File: src/rtl/decode_issue.sv
// RV32I decode/issue stage: drives a 1-cycle sync-read register file, tracks RAW hazards in a scoreboard.
// Optional: define DECODE_WB_BYPASS_EN to forward the previous-cycle writeback into READ operands.
module decode_issue #(
  parameter int unsigned XLEN  = 32,
  parameter int unsigned NREGS = 32
) (
  input  logic                     clk,
  input  logic                     reset,
  input  logic                     if_valid,
  output logic                     if_ready,
  input  logic [31:0]              if_instr,
  input  logic [XLEN-1:0]          if_pc,
  output logic [$clog2(NREGS)-1:0] rf_r_addr1,
  output logic [$clog2(NREGS)-1:0] rf_r_addr2,
  input  logic [XLEN-1:0]          rf_r_data1,
  input  logic [XLEN-1:0]          rf_r_data2,
  input  logic                     wb_reg_write,
  input  logic [$clog2(NREGS)-1:0] wb_w_addr,
  input  logic [XLEN-1:0]          wb_w_data,
  input  logic                     flush,
  output logic                     ex_valid,
  input  logic                     ex_ready,
  output logic [XLEN-1:0]          ex_pc,
  output logic [XLEN-1:0]          ex_rs1_val,
  output logic [XLEN-1:0]          ex_rs2_val,
  output logic [XLEN-1:0]          ex_imm,
  output logic [$clog2(NREGS)-1:0] ex_rd,
  output logic [6:0]               ex_opcode,
  output logic [2:0]               ex_funct3,
  output logic [6:0]               ex_funct7,
  output logic                     ex_reg_write
);

  localparam int unsigned AW = $clog2(NREGS);

  localparam logic [6:0] OPC_OP_IMM = 7'b0010011;
  localparam logic [6:0] OPC_LOAD   = 7'b0000011;
  localparam logic [6:0] OPC_JALR   = 7'b1100111;
  localparam logic [6:0] OPC_STORE  = 7'b0100011;
  localparam logic [6:0] OPC_BRANCH = 7'b1100011;
  localparam logic [6:0] OPC_OP     = 7'b0110011;
  localparam logic [6:0] OPC_LUI    = 7'b0110111;
  localparam logic [6:0] OPC_AUIPC  = 7'b0010111;
  localparam logic [6:0] OPC_JAL    = 7'b1101111;

  typedef enum logic [1:0] {S_IDLE, S_READ, S_STALL, S_HOLD} state_t;

  typedef struct packed {
    logic            we;
    logic [AW-1:0]   addr;
    logic [XLEN-1:0] data;
  } wb_t;

  state_t           state;
  logic [31:0]      instr_q;
  logic [XLEN-1:0]  pc_q;
  logic [XLEN-1:0]  hold1, hold2;
  wb_t              wb_d;
  logic [NREGS-1:0] scoreboard;
  logic [NREGS-1:0] sb_next;

  logic [6:0]      opc;
  logic [AW-1:0]   rs1, rs2, rd;
  logic            use1, use2, dec_wr;
  logic [XLEN-1:0] dec_imm;
  logic            fwd1, fwd2, sb_hit1, sb_hit2, hazard;
  logic [XLEN-1:0] op1, op2, iss_rs1, iss_rs2;
  logic            issue_read, issue_hold, accept;

  assign opc = instr_q[6:0];
  assign rd  = instr_q[11:7];
  assign rs1 = instr_q[19:15];
  assign rs2 = instr_q[24:20];

  // Operand usage, writeback flag and immediate of the latched instruction
  always_comb begin
    use1    = 1'b0;
    use2    = 1'b0;
    dec_wr  = 1'b0;
    dec_imm = '0;
    case (opc)
      OPC_OP_IMM, OPC_LOAD, OPC_JALR: begin
        use1    = 1'b1;
        dec_wr  = 1'b1;
        dec_imm = {{20{instr_q[31]}}, instr_q[31:20]};
      end
      OPC_STORE: begin
        use1    = 1'b1;
        use2    = 1'b1;
        dec_imm = {{20{instr_q[31]}}, instr_q[31:25], instr_q[11:7]};
      end
      OPC_BRANCH: begin
        use1    = 1'b1;
        use2    = 1'b1;
        dec_imm = {{19{instr_q[31]}}, instr_q[31], instr_q[7], instr_q[30:25],
                   instr_q[11:8], 1'b0};
      end
      OPC_OP: begin
        use1   = 1'b1;
        use2   = 1'b1;
        dec_wr = 1'b1;
      end
      OPC_LUI, OPC_AUIPC: begin
        dec_wr  = 1'b1;
        dec_imm = {instr_q[31:12], 12'b0};
      end
      OPC_JAL: begin
        dec_wr  = 1'b1;
        dec_imm = {{11{instr_q[31]}}, instr_q[31], instr_q[19:12], instr_q[20],
                   instr_q[30:21], 1'b0};
      end
      default: ;
    endcase
  end

  // A writeback on the address edge leaves stale rf data; wb_d identifies that case
  always_comb begin
    fwd1    = wb_d.we && (wb_d.addr == rs1) && (rs1 != '0);
    fwd2    = wb_d.we && (wb_d.addr == rs2) && (rs2 != '0);
    op1     = fwd1 ? wb_d.data : rf_r_data1;
    op2     = fwd2 ? wb_d.data : rf_r_data2;
    if (!use1) op1 = '0;
    if (!use2) op2 = '0;
    sb_hit1 = use1 && (rs1 != '0) && scoreboard[rs1];
    sb_hit2 = use2 && (rs2 != '0) && scoreboard[rs2];
`ifdef DECODE_WB_BYPASS_EN
    hazard  = sb_hit1 || sb_hit2;
`else
    hazard  = sb_hit1 || sb_hit2 || (use1 && fwd1) || (use2 && fwd2);
`endif
  end

  // Handshake, rf address mux and scoreboard update
  always_comb begin
    issue_read = (state == S_READ) && !hazard && (!ex_valid || ex_ready) && !flush;
    issue_hold = (state == S_HOLD) && ex_ready && !flush;
    if_ready   = reset && !flush && ((state == S_IDLE) || issue_read);
    accept     = if_ready && if_valid;
    rf_r_addr1 = accept ? if_instr[19:15] : rs1;
    rf_r_addr2 = accept ? if_instr[24:20] : rs2;
    iss_rs1    = (state == S_HOLD) ? hold1 : op1;
    iss_rs2    = (state == S_HOLD) ? hold2 : op2;

    sb_next = scoreboard;
    if (wb_reg_write) sb_next[wb_w_addr] = 1'b0;
    if (flush && ex_valid && !ex_ready && ex_reg_write) sb_next[ex_rd] = 1'b0;
    if ((issue_read || issue_hold) && dec_wr && (rd != '0)) sb_next[rd] = 1'b1;
    sb_next[0] = 1'b0;
  end

  always_ff @(posedge clk or negedge reset) begin
    if (!reset) begin
      state        <= S_IDLE;
      instr_q      <= '0;
      pc_q         <= '0;
      hold1        <= '0;
      hold2        <= '0;
      wb_d         <= '0;
      scoreboard   <= '0;
      ex_valid     <= 1'b0;
      ex_pc        <= '0;
      ex_rs1_val   <= '0;
      ex_rs2_val   <= '0;
      ex_imm       <= '0;
      ex_rd        <= '0;
      ex_opcode    <= '0;
      ex_funct3    <= '0;
      ex_funct7    <= '0;
      ex_reg_write <= 1'b0;
    end else begin
      wb_d       <= {wb_reg_write, wb_w_addr, wb_w_data};
      scoreboard <= sb_next;
      if (flush) begin
        state    <= S_IDLE;
        ex_valid <= 1'b0;
      end else begin
        if (ex_valid && ex_ready) ex_valid <= 1'b0;
        if (issue_read || issue_hold) begin
          ex_valid     <= 1'b1;
          ex_pc        <= pc_q;
          ex_rs1_val   <= iss_rs1;
          ex_rs2_val   <= iss_rs2;
          ex_imm       <= dec_imm;
          ex_rd        <= rd;
          ex_opcode    <= opc;
          ex_funct3    <= instr_q[14:12];
          ex_funct7    <= instr_q[31:25];
          ex_reg_write <= dec_wr;
        end
        if (accept) begin
          instr_q <= if_instr;
          pc_q    <= if_pc;
        end
        case (state)
          S_IDLE:  if (accept) state <= S_READ;
          S_READ: begin
            if (hazard) begin
              state <= S_STALL;
            end else if (issue_read) begin
              state <= accept ? S_READ : S_IDLE;
            end else begin
              hold1 <= op1;
              hold2 <= op2;
              state <= S_HOLD;
            end
          end
          S_STALL: state <= S_READ;
          S_HOLD:  if (issue_hold) state <= S_IDLE;
          default: state <= S_IDLE;
        endcase
      end
    end
  end

endmodule

File: config.mk
export PLATFORM = asap7
export DESIGN_NAME = decode_issue
export DESIGN_NICKNAME = d
export VERILOG_FILES = /design/src/rtl/decode_issue.sv
export SDC_FILE = /design/constraint.sdc
export NUM_CORES = 1
export LEC_CHECK = 0
export BUFFER_PORTS_ARGS = -buffer_cell BUFx2_ASAP7_75t_R
export CAP_MARGIN = 20
export CELL_PAD_IN_SITES_DETAIL_PLACEMENT = 0
export CELL_PAD_IN_SITES_GLOBAL_PLACEMENT = 1
export CORE_AREA = 2.5 2.5 30.3 22.2
export CORNER = TC
export DETAILED_ROUTE_END_ITERATION = 16
export DIE_AREA = 0 0 32.8 24.7
export GPL_TIMING_DRIVEN = 1
export PLACE_DENSITY_LB_ADDON = 0.1
export SLEW_MARGIN = 25
export SYNTH_ARGS = -nofsm -noshare
export SYNTH_HDL_FRONTEND = slang
export SYNTH_SLANG_ARGS = --single-unit
File: constraint.sdc
# times in ps, capacitances in fF
create_clock -name clk -period 1140 [get_ports clk]
set_clock_uncertainty 5 [all_clocks]
set_input_delay 228 -clock clk [delete_from_list [all_inputs] [get_ports clk]]
set_output_delay 228 -clock clk [all_outputs]
set_load 3 [all_outputs]
; Word-level counts from Yosys, hierarchy flattened
; Cells that the tools add are included.
[totals]
reg_bits = 351
word_cells = 137
[op_classes]
order_cmp = 8
n_eq_ne = 16
n_mux = 35
n_bitwise = 8
n_reduce_logical = 51
[op_table]
columns = op, n
row1 = $mux W32, 9
row2 = $pmux W32 S5, 1
row3 = $and A32 B32 Y32, 2
row4 = $not A32 Y32, 2
row5 = $or A32 B32 Y32, 1
row6 = $lt A5 B6 Y1 const B, 5
row7 = $logic_and A1 B1 Y1, 27
row8 = $eq A7 B6 Y1 const B, 3
row9 = $eq A7 B7 Y1 const B, 3
row10 = $demux W1 S5, 3
row11 = $ge A5 B1 Y1 const B, 3
row12 = $reduce_bool A5 Y1, 3
row13 = $eq A7 B5 Y1 const B, 2
row14 = $mux W1, 12
row15 = $bmux W1 S5, 2
row16 = $eq A5 B5 Y1, 2
row17 = $mux W2, 5
row18 = $mux W5, 2
row19 = $pmux W2 S4, 1
row20 = $eq A7 B2 Y1 const B, 1
row21 = $reduce_or A7 Y1, 1
row22 = $logic_or A1 B1 Y1, 6
row23 = $ne A3 B3 Y1 const B, 2
row24 = $reduce_and A2 Y1, 3
row25 = 10 further kinds, 17

; Logic depth before layout (Yosys ltp)
; Gate-level depths: netlist of run 1.
[depth]
word_depth = 20
ltp_mapped = 13

; Worst setup path after synthesis of run 1
; OpenSTA, ideal clock, no wires.
[synth_timing]
path_type = input to output
startpoint = input ex_ready
endpoint = output rf_r_addr1[0]
t_arrival_ps = 450.6
t_required_ps = 907.0
path_slack_ps = 456.4
stages = 8
path_cell_list = NOR2x1 -> OR4x1 -> INVx1 -> AND4x1 -> BUFx3 -> BUFx2 -> OA211x2 -> AO21x1
[synth_via]
elab_chain_len = 7
[synth_rtl]
columns = item, line
row1 = start: declaration, 22  ; input logic ex_ready,
row2 = $logic_or A1 B1 Y1, 135  ; issue_read = (state == S_READ) && !hazard && (!ex_valid || ex_ready) && !flush;
row3 = $logic_and A1 B1 Y1 (2 in a row), 135
row4 = $logic_or A1 B1 Y1, 137  ; if_ready = reset && !flush && ((state == S_IDLE) || issue_read);
row5 = $logic_and A1 B1 Y1, 137
row6 = $logic_and A1 B1 Y1, 138  ; accept = if_ready && if_valid;
row7 = $mux W5, 139  ; rf_r_addr1 = accept ? if_instr[19:15] : rs1;
row8 = end: declaration, 13  ; output logic [$clog2(NREGS)-1:0] rf_r_addr1,
; No other way between the ends.

; Worst setup path in the final report of run 1
[layout_timing]
startpoint = register instr_q[16]
endpoint = output rf_r_addr2[0]
[layout_via]
elab_chain_len = 14
[layout_rtl]
columns = item, line
row1 = start: declaration, 55  ; logic [31:0] instr_q;
row2 = start signal: assignment, 191  ; instr_q <= if_instr;
row3 = "$bmux W1 S5, or another cell as far along", 124  ; sb_hit1 = use1 && (rs1 != '0) && scoreboard[rs1];
row4 = "$mux W1 (implied by the code), or another cell as far along", 124
row5 = "$logic_and A1 B1 Y1, on equally long branches", "124, 118"
row6 = $logic_or A1 B1 Y1 / $logic_and A1 B1 Y1 (equally long branches), 129  ; hazard = sb_hit1 || sb_hit2 || (use1 && fwd1) || (use2 && fwd2);
row7 = $logic_or A1 B1 Y1 (*) (2 in a row), 129
row8 = $logic_not A1 Y1 (*), 135
row9 = $logic_and A1 B1 Y1 (*) (3 in a row), 135
row10 = $logic_or A1 B1 Y1 (*), 137
row11 = $logic_and A1 B1 Y1 (*), 137
row12 = $logic_and A1 B1 Y1 (*), 138
row13 = $mux W5 (*), 140  ; rf_r_addr2 = accept ? if_instr[24:20] : rs2;
row14 = end: declaration, 14  ; output logic [$clog2(NREGS)-1:0] rf_r_addr2,
; Every way passes the cells marked *; elsewhere a longest branch is shown, timed or not. The select of a mux whose other input is x is not followed.

==> reports/qor.csv, run 1 <==
stage;metric;value;unit
clocking;ctsResizeCount;0;
timing;fin_crit_sh;87.0;%
timing;hold_viol;0;
timing;setup_viol;0;
timing;slew_viol_final;0;
die;pin_count;334;
drt;wl_m3;3390;um
die;fp.dieW;32.8;um
power_and_ir_drop;power.leakage;0.215;uW
clocking;postCtsSetupBuffers;0;
clocking;cts_tree;done;
cells_and_area;syn_to_final_growth;16.9;%
power_and_ir_drop;peakVddDrop;1.33;mV
synthesis;async_flop_share;100;%
clocking;cts_root_buf;BUFx8;
die;coreArea;540;um^2
timing;finalSetupTns;0;ps
clocking;holdBufCountCts;0;
drt;wire_per_inst;2.89;um
cells_and_area;drive_above_1_share;33.3;%
synthesis;syn_area;267;um^2
synthesis;ys_seq_area_share;49.9;%
synthesis;syn_inst;1790;
cells_and_area;seqCellArea;133;um^2
synthesis;yosys-top-cells-count;DFFASRHQNx1 (351), INVx1 (246), OA21x2 (194);
critical_path;worstPathRequired;907;ps
placed_design;place_area;302;um^2
synthesis;avgSynthCellArea;0.149;um^2
grt;grt_max_degree;129;
hold_path;holdCritPathClass;reg -> reg;
job;maxCapViolCount;0;
placed_design;hpwl;5240;um
cells_and_area;fin_nets;2543;
drt;drtPass1Iterations;4;
clocking;worstSkewPairLatency;94;ps
timing;rsz0062_at_grt;false;
cells_and_area;final_cell_area;312;um^2
clocking;path_clk_slew;17;ps
placed_design;io_buffer_count;333;
synthesis;yosysMostFrequentCell;DFFASRHQNx1;
synthesis;synth-seq-cells;351;
synthesis;yosysTopAreaCell;DFFASRHQNx1;
synthesis;yosys_warnings;1;
timing;fin_crit;992;ps
timing;fmax;1010;MHz
synthesis;yosys-top-cells-area;DFFASRHQNx1 (50%), OA21x2 (7.4%), OA211x2 (6.2%), AO221x1 (6.1%), NAND2x1 (5.3%);
grt;first_global_vias;17707;
grt;overflow;0;
cells_and_area;diodes;0;
die;start_util;49.4;%
drt;wl_m4;1050;um
critical_path;critPathKind;reg -> out;
cells_and_area;multiInputGateArea;111;um^2
synthesis;ys_types;43;
drt;remaining_drc_errors;0;
die;placementRows;72;
timing;tightestPinTransition;267;ps
synthesis;synth_top_flop_cell;DFFASRHQNx1;
critical_path;worstPathMaxFanout;121;
drt;ant_nets;0;
hold_path;hold_depth;1;
clocking;htree_levels;1;
synthesis;synth_top_area_share;49.9;%
drt;num_vias;20209;
cells_and_area;fillers;2957;
timing;max-slew-margin-rel;16.4;%
clocking;cts.sinks;351;
grt;grt.total_usage;10.5;%
critical_path;r2r_cells;11;
status;outcome;finished clean;
critical_path;crit_path_end_kind;primary output;
die;dieArea;810;um^2
critical_path;crit_arrival;759;ps
placed_design;place_congestion;0.575;
drt;wl;7410;um
drt;drt_iter0_drc;810;
die;die_h;24.7;um
power_and_ir_drop;power_per_cell_area;4230;nW/um^2
clocking;cts_buffer_depth;3;
drt;via_per_inst;7.88;
grt;grt_pass1_wl;10800;um
critical_path;start_kind;flip-flop;
clocking;cts_made_buffers;20;
drt;drt-m2-wl;2550;um
==> power breakdown <==
| part | internal, uW | switching, uW | total (uW) |
|---|---|---|---|
| sequential | 479 | 70.3 | 550 |
| clock | 139 | 129 | 269 |
| combinational | 236 | 266 | 502 |
| total | 854 | 466 | 1320 |
==> logic make-up after synthesis <==
logic type | count (synthesis) | share of synthesized area (%)
AO/OA/AOI/OAI | 628 | 27.5
AND/OR/NAND/NOR | 407 | 13.6
buffers and inverters | 394 | 8.44
flip-flops | 351 | 49.9
XOR/XNOR | 9 | 0.541
other | 1 | 0.0164
==> worst paths after layout <==
path,startpoint,to,slack (ps)
min reg2reg,ex_imm[31],ex_imm[31],51
max reg2reg,instr_q[16],instr_q[26],385
max in group asynchronous,reset,hold2[31],759
max,instr_q[16],rf_r_addr2[0],148
min,ex_imm[31],ex_imm[31],51
min in group asynchronous,reset,ex_rs2_val[22],127
==> flip-flops by register name (all words and copies together), names as in the netlist, 2 cells and up <==
signal / count
ex_opcode: 7
instr_q: 32
hold2: 32
wb_d: 38
state: 2
scoreboard: 31
ex_rd: 5
hold1: 32
ex_funct3: 3
ex_funct7: 7
ex_rs1_val: 32
ex_imm: 32
pc_q: 32
ex_rs2_val: 32
ex_pc: 32
==> per-stage QoR <==
stage	power, uW	hold slack [ps]	setup WS [ps]	std cells	util, %
floorplan	915	49.8	456	2140	-
global placement	1060	51.6	275	2525	56.0
finish	1320	51.5	148	2564	57.8
CTS	1330	52.2	164	2558	57.4
detailed placement	1060	52.2	265	2525	56.0
global route	1360	54.2	119	2564	57.8
==> critical path, stage by stage (launching register included) <==
cell         delay (ps)
DFFASRHQNx1         107
INVx1                74
OA21x2               40
AND4x1               35
BUFx6f               31
AO21x1               35
NAND2x1              13
AND4x1               23
BUFx6f               32
OAI21x1             141
AO21x1               45
BUFx2                27
==> per-layer routing <==
metal	global-route usage, %	share of wire, %	vias to the layer above
M2	23.9	34	11271
M6	0	0	0
M1	-	-	7007
M5	3.22	5.6	4
M4	4.55	14	307
M3	20.0	46	1620
M7	0	0	-
==> final cells by class <==
cell class	count	share of cell area [%]
repair buffers	356	9.05
clock inverters	3	0.112
inverters	248	3.49
tie cells	351	4.92
flip-flops and latches	351	42.7
multi-input cells	1044	35.7
clock buffers	30	2.42
well taps	181	1.69
==> placed cells by master (no fill, tap or decap), types with 4 or more instances in the layout <==
master | synthesis | final
OAI22x1 | 4 | 4
AO221x1 | 112 | 112
NAND2x1 | 162 | 162
AO211x2 | 11 | 11
INVx1 | 246 | 245
OAI21x1 | 44 | 44
OA211x2 | 142 | 142
NOR2x1 | 68 | 68
AOI21x1 | 5 | 5
OR3x1 | 72 | 72
BUFx2 | 130 | 336
BUFx6f | 4 | 4
DFFASRHQNx1 | 351 | 351
XOR2x2 | 6 | 6
AO21x1 | 97 | 97
AND2x2 | 32 | 32
OR4x1 | 6 | 6
BUFx3 | 9 | 12
AND4x1 | 4 | 4
AOI211x1 | 10 | 10
BUFx16f | 0 | 20
OR5x1 | 10 | 10
BUFx8 | 0 | 6
BUFx10 | 0 | 4
TIEHIx1 | 1 | 351
OR2x2 | 4 | 4
AND3x1 | 41 | 41
OA21x2 | 194 | 194
Note: power is estimated with default switching activity, not from simulation.
==> run 2: changes to the inputs <==
--- a/config.mk
+++ b/config.mk
@@ -8,3 +8,3 @@
 export BUFFER_PORTS_ARGS = -buffer_cell BUFx2_ASAP7_75t_R
-export CAP_MARGIN = 20
+export CAP_MARGIN = 10
 export CELL_PAD_IN_SITES_DETAIL_PLACEMENT = 0
@@ -17,3 +17,2 @@
 export PLACE_DENSITY_LB_ADDON = 0.1
-export SLEW_MARGIN = 25
 export SYNTH_ARGS = -nofsm -noshare
==> constraint.sdc (replaced) <==
# times in ps, capacitances in fF
create_clock -name clk -period 1140 [get_ports clk]
set_clock_uncertainty 5 [all_clocks]
set_input_delay 57 -clock clk [delete_from_list [all_inputs] [get_ports clk]]
set_output_delay 57 -clock clk [all_outputs]
set_load 3 [all_outputs]
==> run 2 against run 1 <==
- die area is the same
- routed wire length rose by 1.4%
- via count increased by 3.9%
- global-route usage up 0.12 points
- sequential share of layout area is 0.83 points lower
- cell area is 2.0% higher
- critical path depth is 1 lower
- cell count rose by 4.2%
- flip-flop and latch count is the same
- maximum frequency rose by 16%
- the flow now finishes with violations (hold timing, slew limit)
- register-to-register slack gained 51 ps
- utilization up 1.2 points
==> reports/qor.csv, run 2 (synthesis gave the netlist of run 1 again) <==
stage;metric;value;unit;change
die;start_util;49.4;%;unchanged
die;dieArea;810;um^2;unchanged
timing;setup_viol;0;;unchanged
status;outcome;finished with violations;;was finished clean
critical_path;critPathKind;reg -> out;;unchanged
cells_and_area;syn_to_final_growth;19.2;%;was 16.9%
cells_and_area;fin_util;59.0;%;was 57.8%
power_and_ir_drop;power.leakage;0.216;uW;was 0.215 uW
critical_path;crit_path_end_kind;primary output;;unchanged
clocking;cts_buffer_depth;3;;unchanged
clocking;cts_root_buf;BUFx8;;unchanged
timing;tightestPinTransition;354;ps;was 267 ps
critical_path;worstPathRequired;1078;ps;was 907 ps
grt;grt_busiest_layer;M2;;unchanged
cells_and_area;top_register;wb_d;;unchanged
critical_path;start_kind;flip-flop;;unchanged
timing;finalSetupTns;0;ps;unchanged
grt;m2_usage;24.4;%;was 23.9%
clocking;cts.sinks;351;;unchanged
die;pin_count;334;;unchanged
cells_and_area;final_common_cell;BUFx2;;
power_and_ir_drop;switching_share;35.5;%;was 35.3%
drt;num_vias;20990;;was 20.2k
cells_and_area;diodes;0;;unchanged
drt;drtPass1Iterations;4;;unchanged
drt;wl_m3;3410;um;was 3390 um
power_and_ir_drop;intPower;849;uW;was 854 uW
grt;grt_max_degree;129;;unchanged
cells_and_area;layout_common_cells;BUFx2 (448), DFFASRHQNx1 (351), TIEHIx1 (351);;was DFFASRHQNx1 (351), TIEHIx1 (351), BUFx2 (336)
power_and_ir_drop;p_clk_share;19.6;%;was 20.3%
timing;slew_viol_final;50;;was 0
placed_design;pre_cts_slack;398;ps;was 265 ps
grt;use_m3;20.2;%;was 20.0%
drt;wl_m4;1080;um;was 1050 um
drt;drt_iter0_drc;785;;was 810
critical_path;worstPathMaxFanout;41;;was 121
placed_design;place_congestion;0.584;;was 0.575
cells_and_area;largest_reg_flops;38;;unchanged
die;placementRows;72;;unchanged
timing;fin_crit_sh;75.0;%;was 87.0%
cells_and_area;fin_nets;2651;;was 2543
power_and_ir_drop;comb_power_share;38.7;%;was 38.0%
drt;drt-m2-wl;2600;um;was 2550 um
placed_design;io_buffer_count;333;;unchanged
timing;holdWs;-0.105;ps;was 51.5 ps
timing;fmax;1170;MHz;was 1010 MHz
critical_path;crit_arrival;793;ps;was 759 ps
clocking;cts_tree;done;;unchanged
die;die_h;24.7;um;unchanged
job;maxCapViolCount;0;;unchanged
timing;layout_setup_ws;285;ps;was 148 ps
clocking;postCtsSetupBuffers;0;;unchanged
clocking;path_clk_slew;27;ps;was 17 ps
power_and_ir_drop;power_per_cell_area;4140;nW/um^2;was 4230 nW/um^2
clocking;htree_levels;1;;unchanged
status;violations;hold timing, slew limit;;
grt;first_global_vias;18273;;was 17.7k
clocking;worstSkewPairLatency;93;ps;was 94 ps
grt;overflow;0;;unchanged
drt;via_per_inst;7.86;;was 7.88
timing;hold_viol;1;;was 0
drt;wire_per_inst;2.81;um;was 2.89 um
cells_and_area;stdcell_count;2672;;was 2564
timing;max-slew-margin-rel;-10.7;%;was 16.4%
power_and_ir_drop;seq_power_share;41.7;%;was 41.6%
die;fp.dieW;32.8;um;unchanged
drt;remaining_drc_errors;0;;unchanged
die;coreArea;540;um^2;unchanged
hold_path;holdCritPathClass;in -> reg;;was reg -> reg
grt;grt_pass1_wl;11000;um;was 10800 um
grt;m4_usage;4.41;%;was 4.55%
drt;ant_nets;0;;unchanged
cells_and_area;drive_above_1_share;36.2;%;was 33.3%
power_and_ir_drop;p_sw;468;uW;was 466 uW
placed_design;hpwl;5290;um;was 5240 um
drt;wl;7510;um;was 7410 um
power_and_ir_drop;peakVddDrop;1.39;mV;was 1.33 mV
grt;grt.total_usage;10.6;%;was 10.5%
placed_design;dp.cells;2526;;was 2525
timing;rsz0062_at_grt;false;;unchanged
timing;fin_crit;855;ps;was 992 ps
clocking;cts_made_buffers;19;;was 20
## run 2: changes by cell type in the layout (fill, tap and decap cells not counted), sizes merged
cell / previous run / this run
BUF: 386 / 492
CKINVDC: 0 / 1
INV: 251 / 252
## run 2: worst max-delay path, stage by stage (launching register included)
cell         delay, ps
DFFASRHQNx1        107
INVx1               67
OA21x2              38
AND4x1              87
AO21x1              39
NAND2x1             12
AND4x1              57
OAI21x1            116
BUFx3               82
AO21x1              38
BUFx2               26
## run 2: stage by stage
stage,area (um^2),power [uW]
finish,318,1320
detailed placement,302,1060
global route,318,1360
CTS,318,1320
floorplan,282,915
global placement,302,1060
## run 2: worst paths after layout
path / slack (ps) / endpoint / start / cells past startpoint
max: 285 / rf_r_addr2[4] / instr_q[16] / 10
min: -0.1 / hold2[0] / rf_r_data2[0] / 4
max reg2reg: 436 / instr_q[24] / instr_q[16] / 9
min reg2reg: 50 / ex_rs2_val[0] / ex_rs2_val[0] / 1
max in group asynchronous: 854 / pc_q[22] / reset / 4
min in group asynchronous: 15 / instr_q[28] / reset / 3
## run 2: what timing repair did
item / in CTS / in global routing
setup endpoints to repair: 0 / 0
gates resized for setup: 0 / 0
hold buffers: 114 / 0
endpoints found under the hold margin: 78 / 0
## run 2: layout make-up
cell class / instances / area, um^2
clock inverter: 5 / 0.744
multi-input combinational: 1044 / 111
clock buffer: 27 / 6.94
tie: 351 / 15.4
inverter: 248 / 10.9
sequential: 351 / 133
fill: 2906 / 221
tap: 181 / 5.28
timing repair buffer: 465 / 34.7
## run 2: per-layer routing
layer  share of wire (%)  up-vias
M7                     0        -
M6                     0        0
M5                   5.5        2
M4                    14      312
M3                    45     1723
M2                    35    11730
M1                     -     7223
## run 2: power groups by stage
stage | combinational, uW | clock [uW] | sequential, uW
floorplan | 380 | 0 | 535
global placement | 502 | 0 | 555
detailed placement | 505 | 0 | 556
CTS | 514 | 260 | 549
global route | 536 | 269 | 555
finish | 510 | 258 | 549
==> run 3: changes to the inputs <==
- CORE_AREA: 2.5 2.5 30.3 22.2 -> 2.5 2.5 32.8 23.9
- DIE_AREA: 0 0 32.8 24.7 -> 0 0 35.3 26.4
- clock period: 1140 -> 770 ps (I/O delays scaled with it)
==> run 3 against run 2 <==
- the run now ends clean
- routed wire length is 5.9% higher
- worst hold slack gained 0.14 ps
- utilization down 6.7 points
- sequential power increased by 48%
- global-route usage shrank 0.85 points
- cell count up 7.4%
- critical path type unchanged
- non-clock buffer count increased by 180
- critical path depth stayed put
- setup slack lost 260 ps
- first-iteration DRC count shrank 12%
- clock-buffer cell count is 5 higher
- die area increased by 15%
==> reports/qor.csv, run 3 (synthesis gave the netlist of run 1 again) <==
stage;metric;value;unit;change
cells_and_area;diodes;0;;unchanged
clocking;postCtsSetupBuffers;0;;unchanged
status;outcome;finished clean;;was finished with violations
cells_and_area;largest_reg_flops;38;;unchanged
critical_path;reg2reg_from;instr_q[15];;was instr_q[16]
critical_path;start_kind;flip-flop;;unchanged
drt;drt-m2-wl;2910;um;was 2600 um
timing;max-slew-margin-rel;16.4;%;was -10.7%
hold_path;holdCritPathClass;in -> async;;was in -> reg
placed_design;place_area;303;um^2;was 302 um^2
critical_path;crit_path_end_kind;primary output;;unchanged
critical_path;max_stage_delay;114;ps;was 116 ps
clocking;worstSkewPairLatency;94;ps;was 93 ps
drt;drt_iter0_drc;690;;was 785
critical_path;reg2reg_slack;97;ps;was 436 ps
drt;wl_m4;965;um;was 1080 um
clocking;path_clk_slew;18;ps;was 27 ps
clocking;cts_root_buf;BUFx8;;unchanged
timing;tightestPinTransition;268;ps;was 354 ps
drt;drtPass1Iterations;6;;was 4
grt;grt_max_degree;127;;was 129
drt;via_per_inst;7.53;;was 7.86
power_and_ir_drop;power_per_cell_area;6000;nW/um^2;was 4140 nW/um^2
drt;wire_per_inst;2.77;um;was 2.81 um
critical_path;worstPathMaxFanout;120;;was 41
die;fp.dieW;35.3;um;was 32.8 um
grt;first_global_vias;19150;;was 18.3k
placed_design;pre_cts_slack;123;ps;was 398 ps
cells_and_area;final_common_cell;BUFx2;;unchanged
cells_and_area;fin_nets;2832;;was 2651
die;coreArea;637;um^2;was 540 um^2
cells_and_area;layout_common_cells;BUFx2 (621), DFFASRHQNx1 (351), TIEHIx1 (351);;was BUFx2 (448), DFFASRHQNx1 (351), TIEHIx1 (351)
placed_design;place_congestion;0.584;;about the same
timing;slew_viol_final;0;;was 50
critical_path;r2r_cells;9;;unchanged
drt;wl_m3;3690;um;was 3410 um
power_and_ir_drop;peakVddDrop;2.03;mV;was 1.39 mV
die;pin_count;334;;unchanged
placed_design;io_buffer_count;333;;unchanged
placed_design;hpwl;5460;um;was 5290 um
critical_path;slowest_stage;DFFASRHQNx1;;was OAI21x1
power_and_ir_drop;power;2000;uW;was 1320 uW
cells_and_area;final_cell_area;333;um^2;was 318 um^2
drt;remaining_drc_errors;0;;unchanged
cells_and_area;drive_above_1_share;40.6;%;was 36.2%
timing;fmax;1350;MHz;
drt;num_vias;21626;;was 21.0k
critical_path;r2r_end;ex_rd[4];;was instr_q[24]
clocking;htree_levels;1;;unchanged
job;maxCapViolCount;0;;unchanged
critical_path;crit_arrival;697;ps;was 793 ps
clocking;cts_made_buffers;20;;was 19
critical_path;cp_cell_sequence;INVx2 -> AO211x2 -> AO33x2 -> AO31x2 -> AO221x1 -> AND4x1 -> BUFx10 -> OA211x2 -> AO21x1 -> BUFx2;;was INVx1 -> OA21x2 -> AND4x1 -> AO21x1 -> NAND2x1 -> AND4x1 -> OAI21x1 -> BUFx3 -> AO21x1 -> BUFx2
timing;hold_viol;0;;was 1
clocking;cts_buffer_depth;3;;unchanged
critical_path;worstPathRequired;727;ps;was 1078 ps
timing;fin_crit;740;ps;
timing;finalSetupTns;0;ps;unchanged
cells_and_area;syn_to_final_growth;24.8;%;was 19.2%
power_and_ir_drop;power.leakage;0.232;uW;was 0.216 uW
drt;ant_nets;0;;unchanged
die;die_h;26.4;um;was 24.7 um
critical_path;critPathKind;reg -> out;;unchanged
timing;fin_crit_sh;96.2;%;
cells_and_area;top_register;wb_d;;unchanged
timing;layout_setup_ws;29.6;ps;was 285 ps
timing;setup_viol;0;;unchanged
die;start_util;41.9;%;was 49.4%
timing;rsz0062_at_grt;false;;unchanged
die;dieArea;932;um^2;was 810 um^2
grt;grt_pass1_wl;11600;um;was 11000 um
drt;wl;7950;um;was 7510 um
grt;overflow;0;;unchanged
clocking;cts_tree;done;;unchanged
die;placementRows;78;;was 72
grt;grt.total_usage;9.77;%;was 10.6%
clocking;cts.sinks;351;;unchanged
run 3: cell types whose count changed in the layout (fill, tap and decap cells not counted), moves of 2 or more:
cell | before | now
BUFx2 | 448 | 621
BUFx3 | 12 | 18
BUFx10 | 4 | 7
BUFx16f | 16 | 18
run 3: where the power goes:
group	internal, uW	switching (uW)	leakage [uW]
clock network	216	196	0.0126
registers	709	101	0.0622
logic	368	407	0.157
total	1290	703	0.232
run 3: final cells by class:
type	instances	area (um^2)
fill	3409	304
sequential	351	133
multi-input combinational	1044	111
timing repair buffer	645	48.4
tie	351	15.4
inverter	248	10.9
clock buffer	32	7.96
tap	196	5.72
clock inverter	4	0.321
run 3: worst max-delay path by stage:
stage	start	end	slack, ps	cells past startpoint
finish	instr_q[15]	rf_r_addr2[4]	30	10
global route	instr_q[15]	rf_r_addr2[4]	14	10
CTS	instr_q[15]	rf_r_addr2[4]	87	10
detailed placement	instr_q[15]	ex_imm[19]	123	9
global placement	instr_q[15]	ex_rd[3]	132	9
floorplan	instr_q[21]	rf_r_addr1[0]	332	10
run 3: metrics by stage:
stage	hold slack (ps)	utilization, %	std cells
2_1_floorplan	12.3	-	2140
4_1_cts	0.0733	52.2	2869
3_3_place_gp	38.9	47.6	2549
5_1_grt	0.838	52.3	2871
6_report	0.0397	52.3	2871
3_5_place_dp	39.0	47.6	2549
run 3: layer usage:
metal | track usage (%) | part of all wire, % | vias to the layer above
M7 | 0 | 0 | -
M4 | 3.77 | 12 | 284
M6 | 0 | 0 | 0
M1 | - | - | 7588
M5 | 2.67 | 4.9 | 0
M3 | 18.9 | 46 | 1535
M2 | 22.6 | 37 | 12219
run 3: repair_timing:
item / in CTS / in global routing
endpoints found under the hold margin: 204 / 1
hold buffers: 284 / 1
resized for setup: 0 / 0
run 3: worst max-delay path, delay by kind of cell (launching register included):
kind                   cells  cell delay (ps)
AOI/OAI and AO/OA          6              232
buffers and inverters      3              133
DFF                        1              114
and+or+nand+nor            1               42
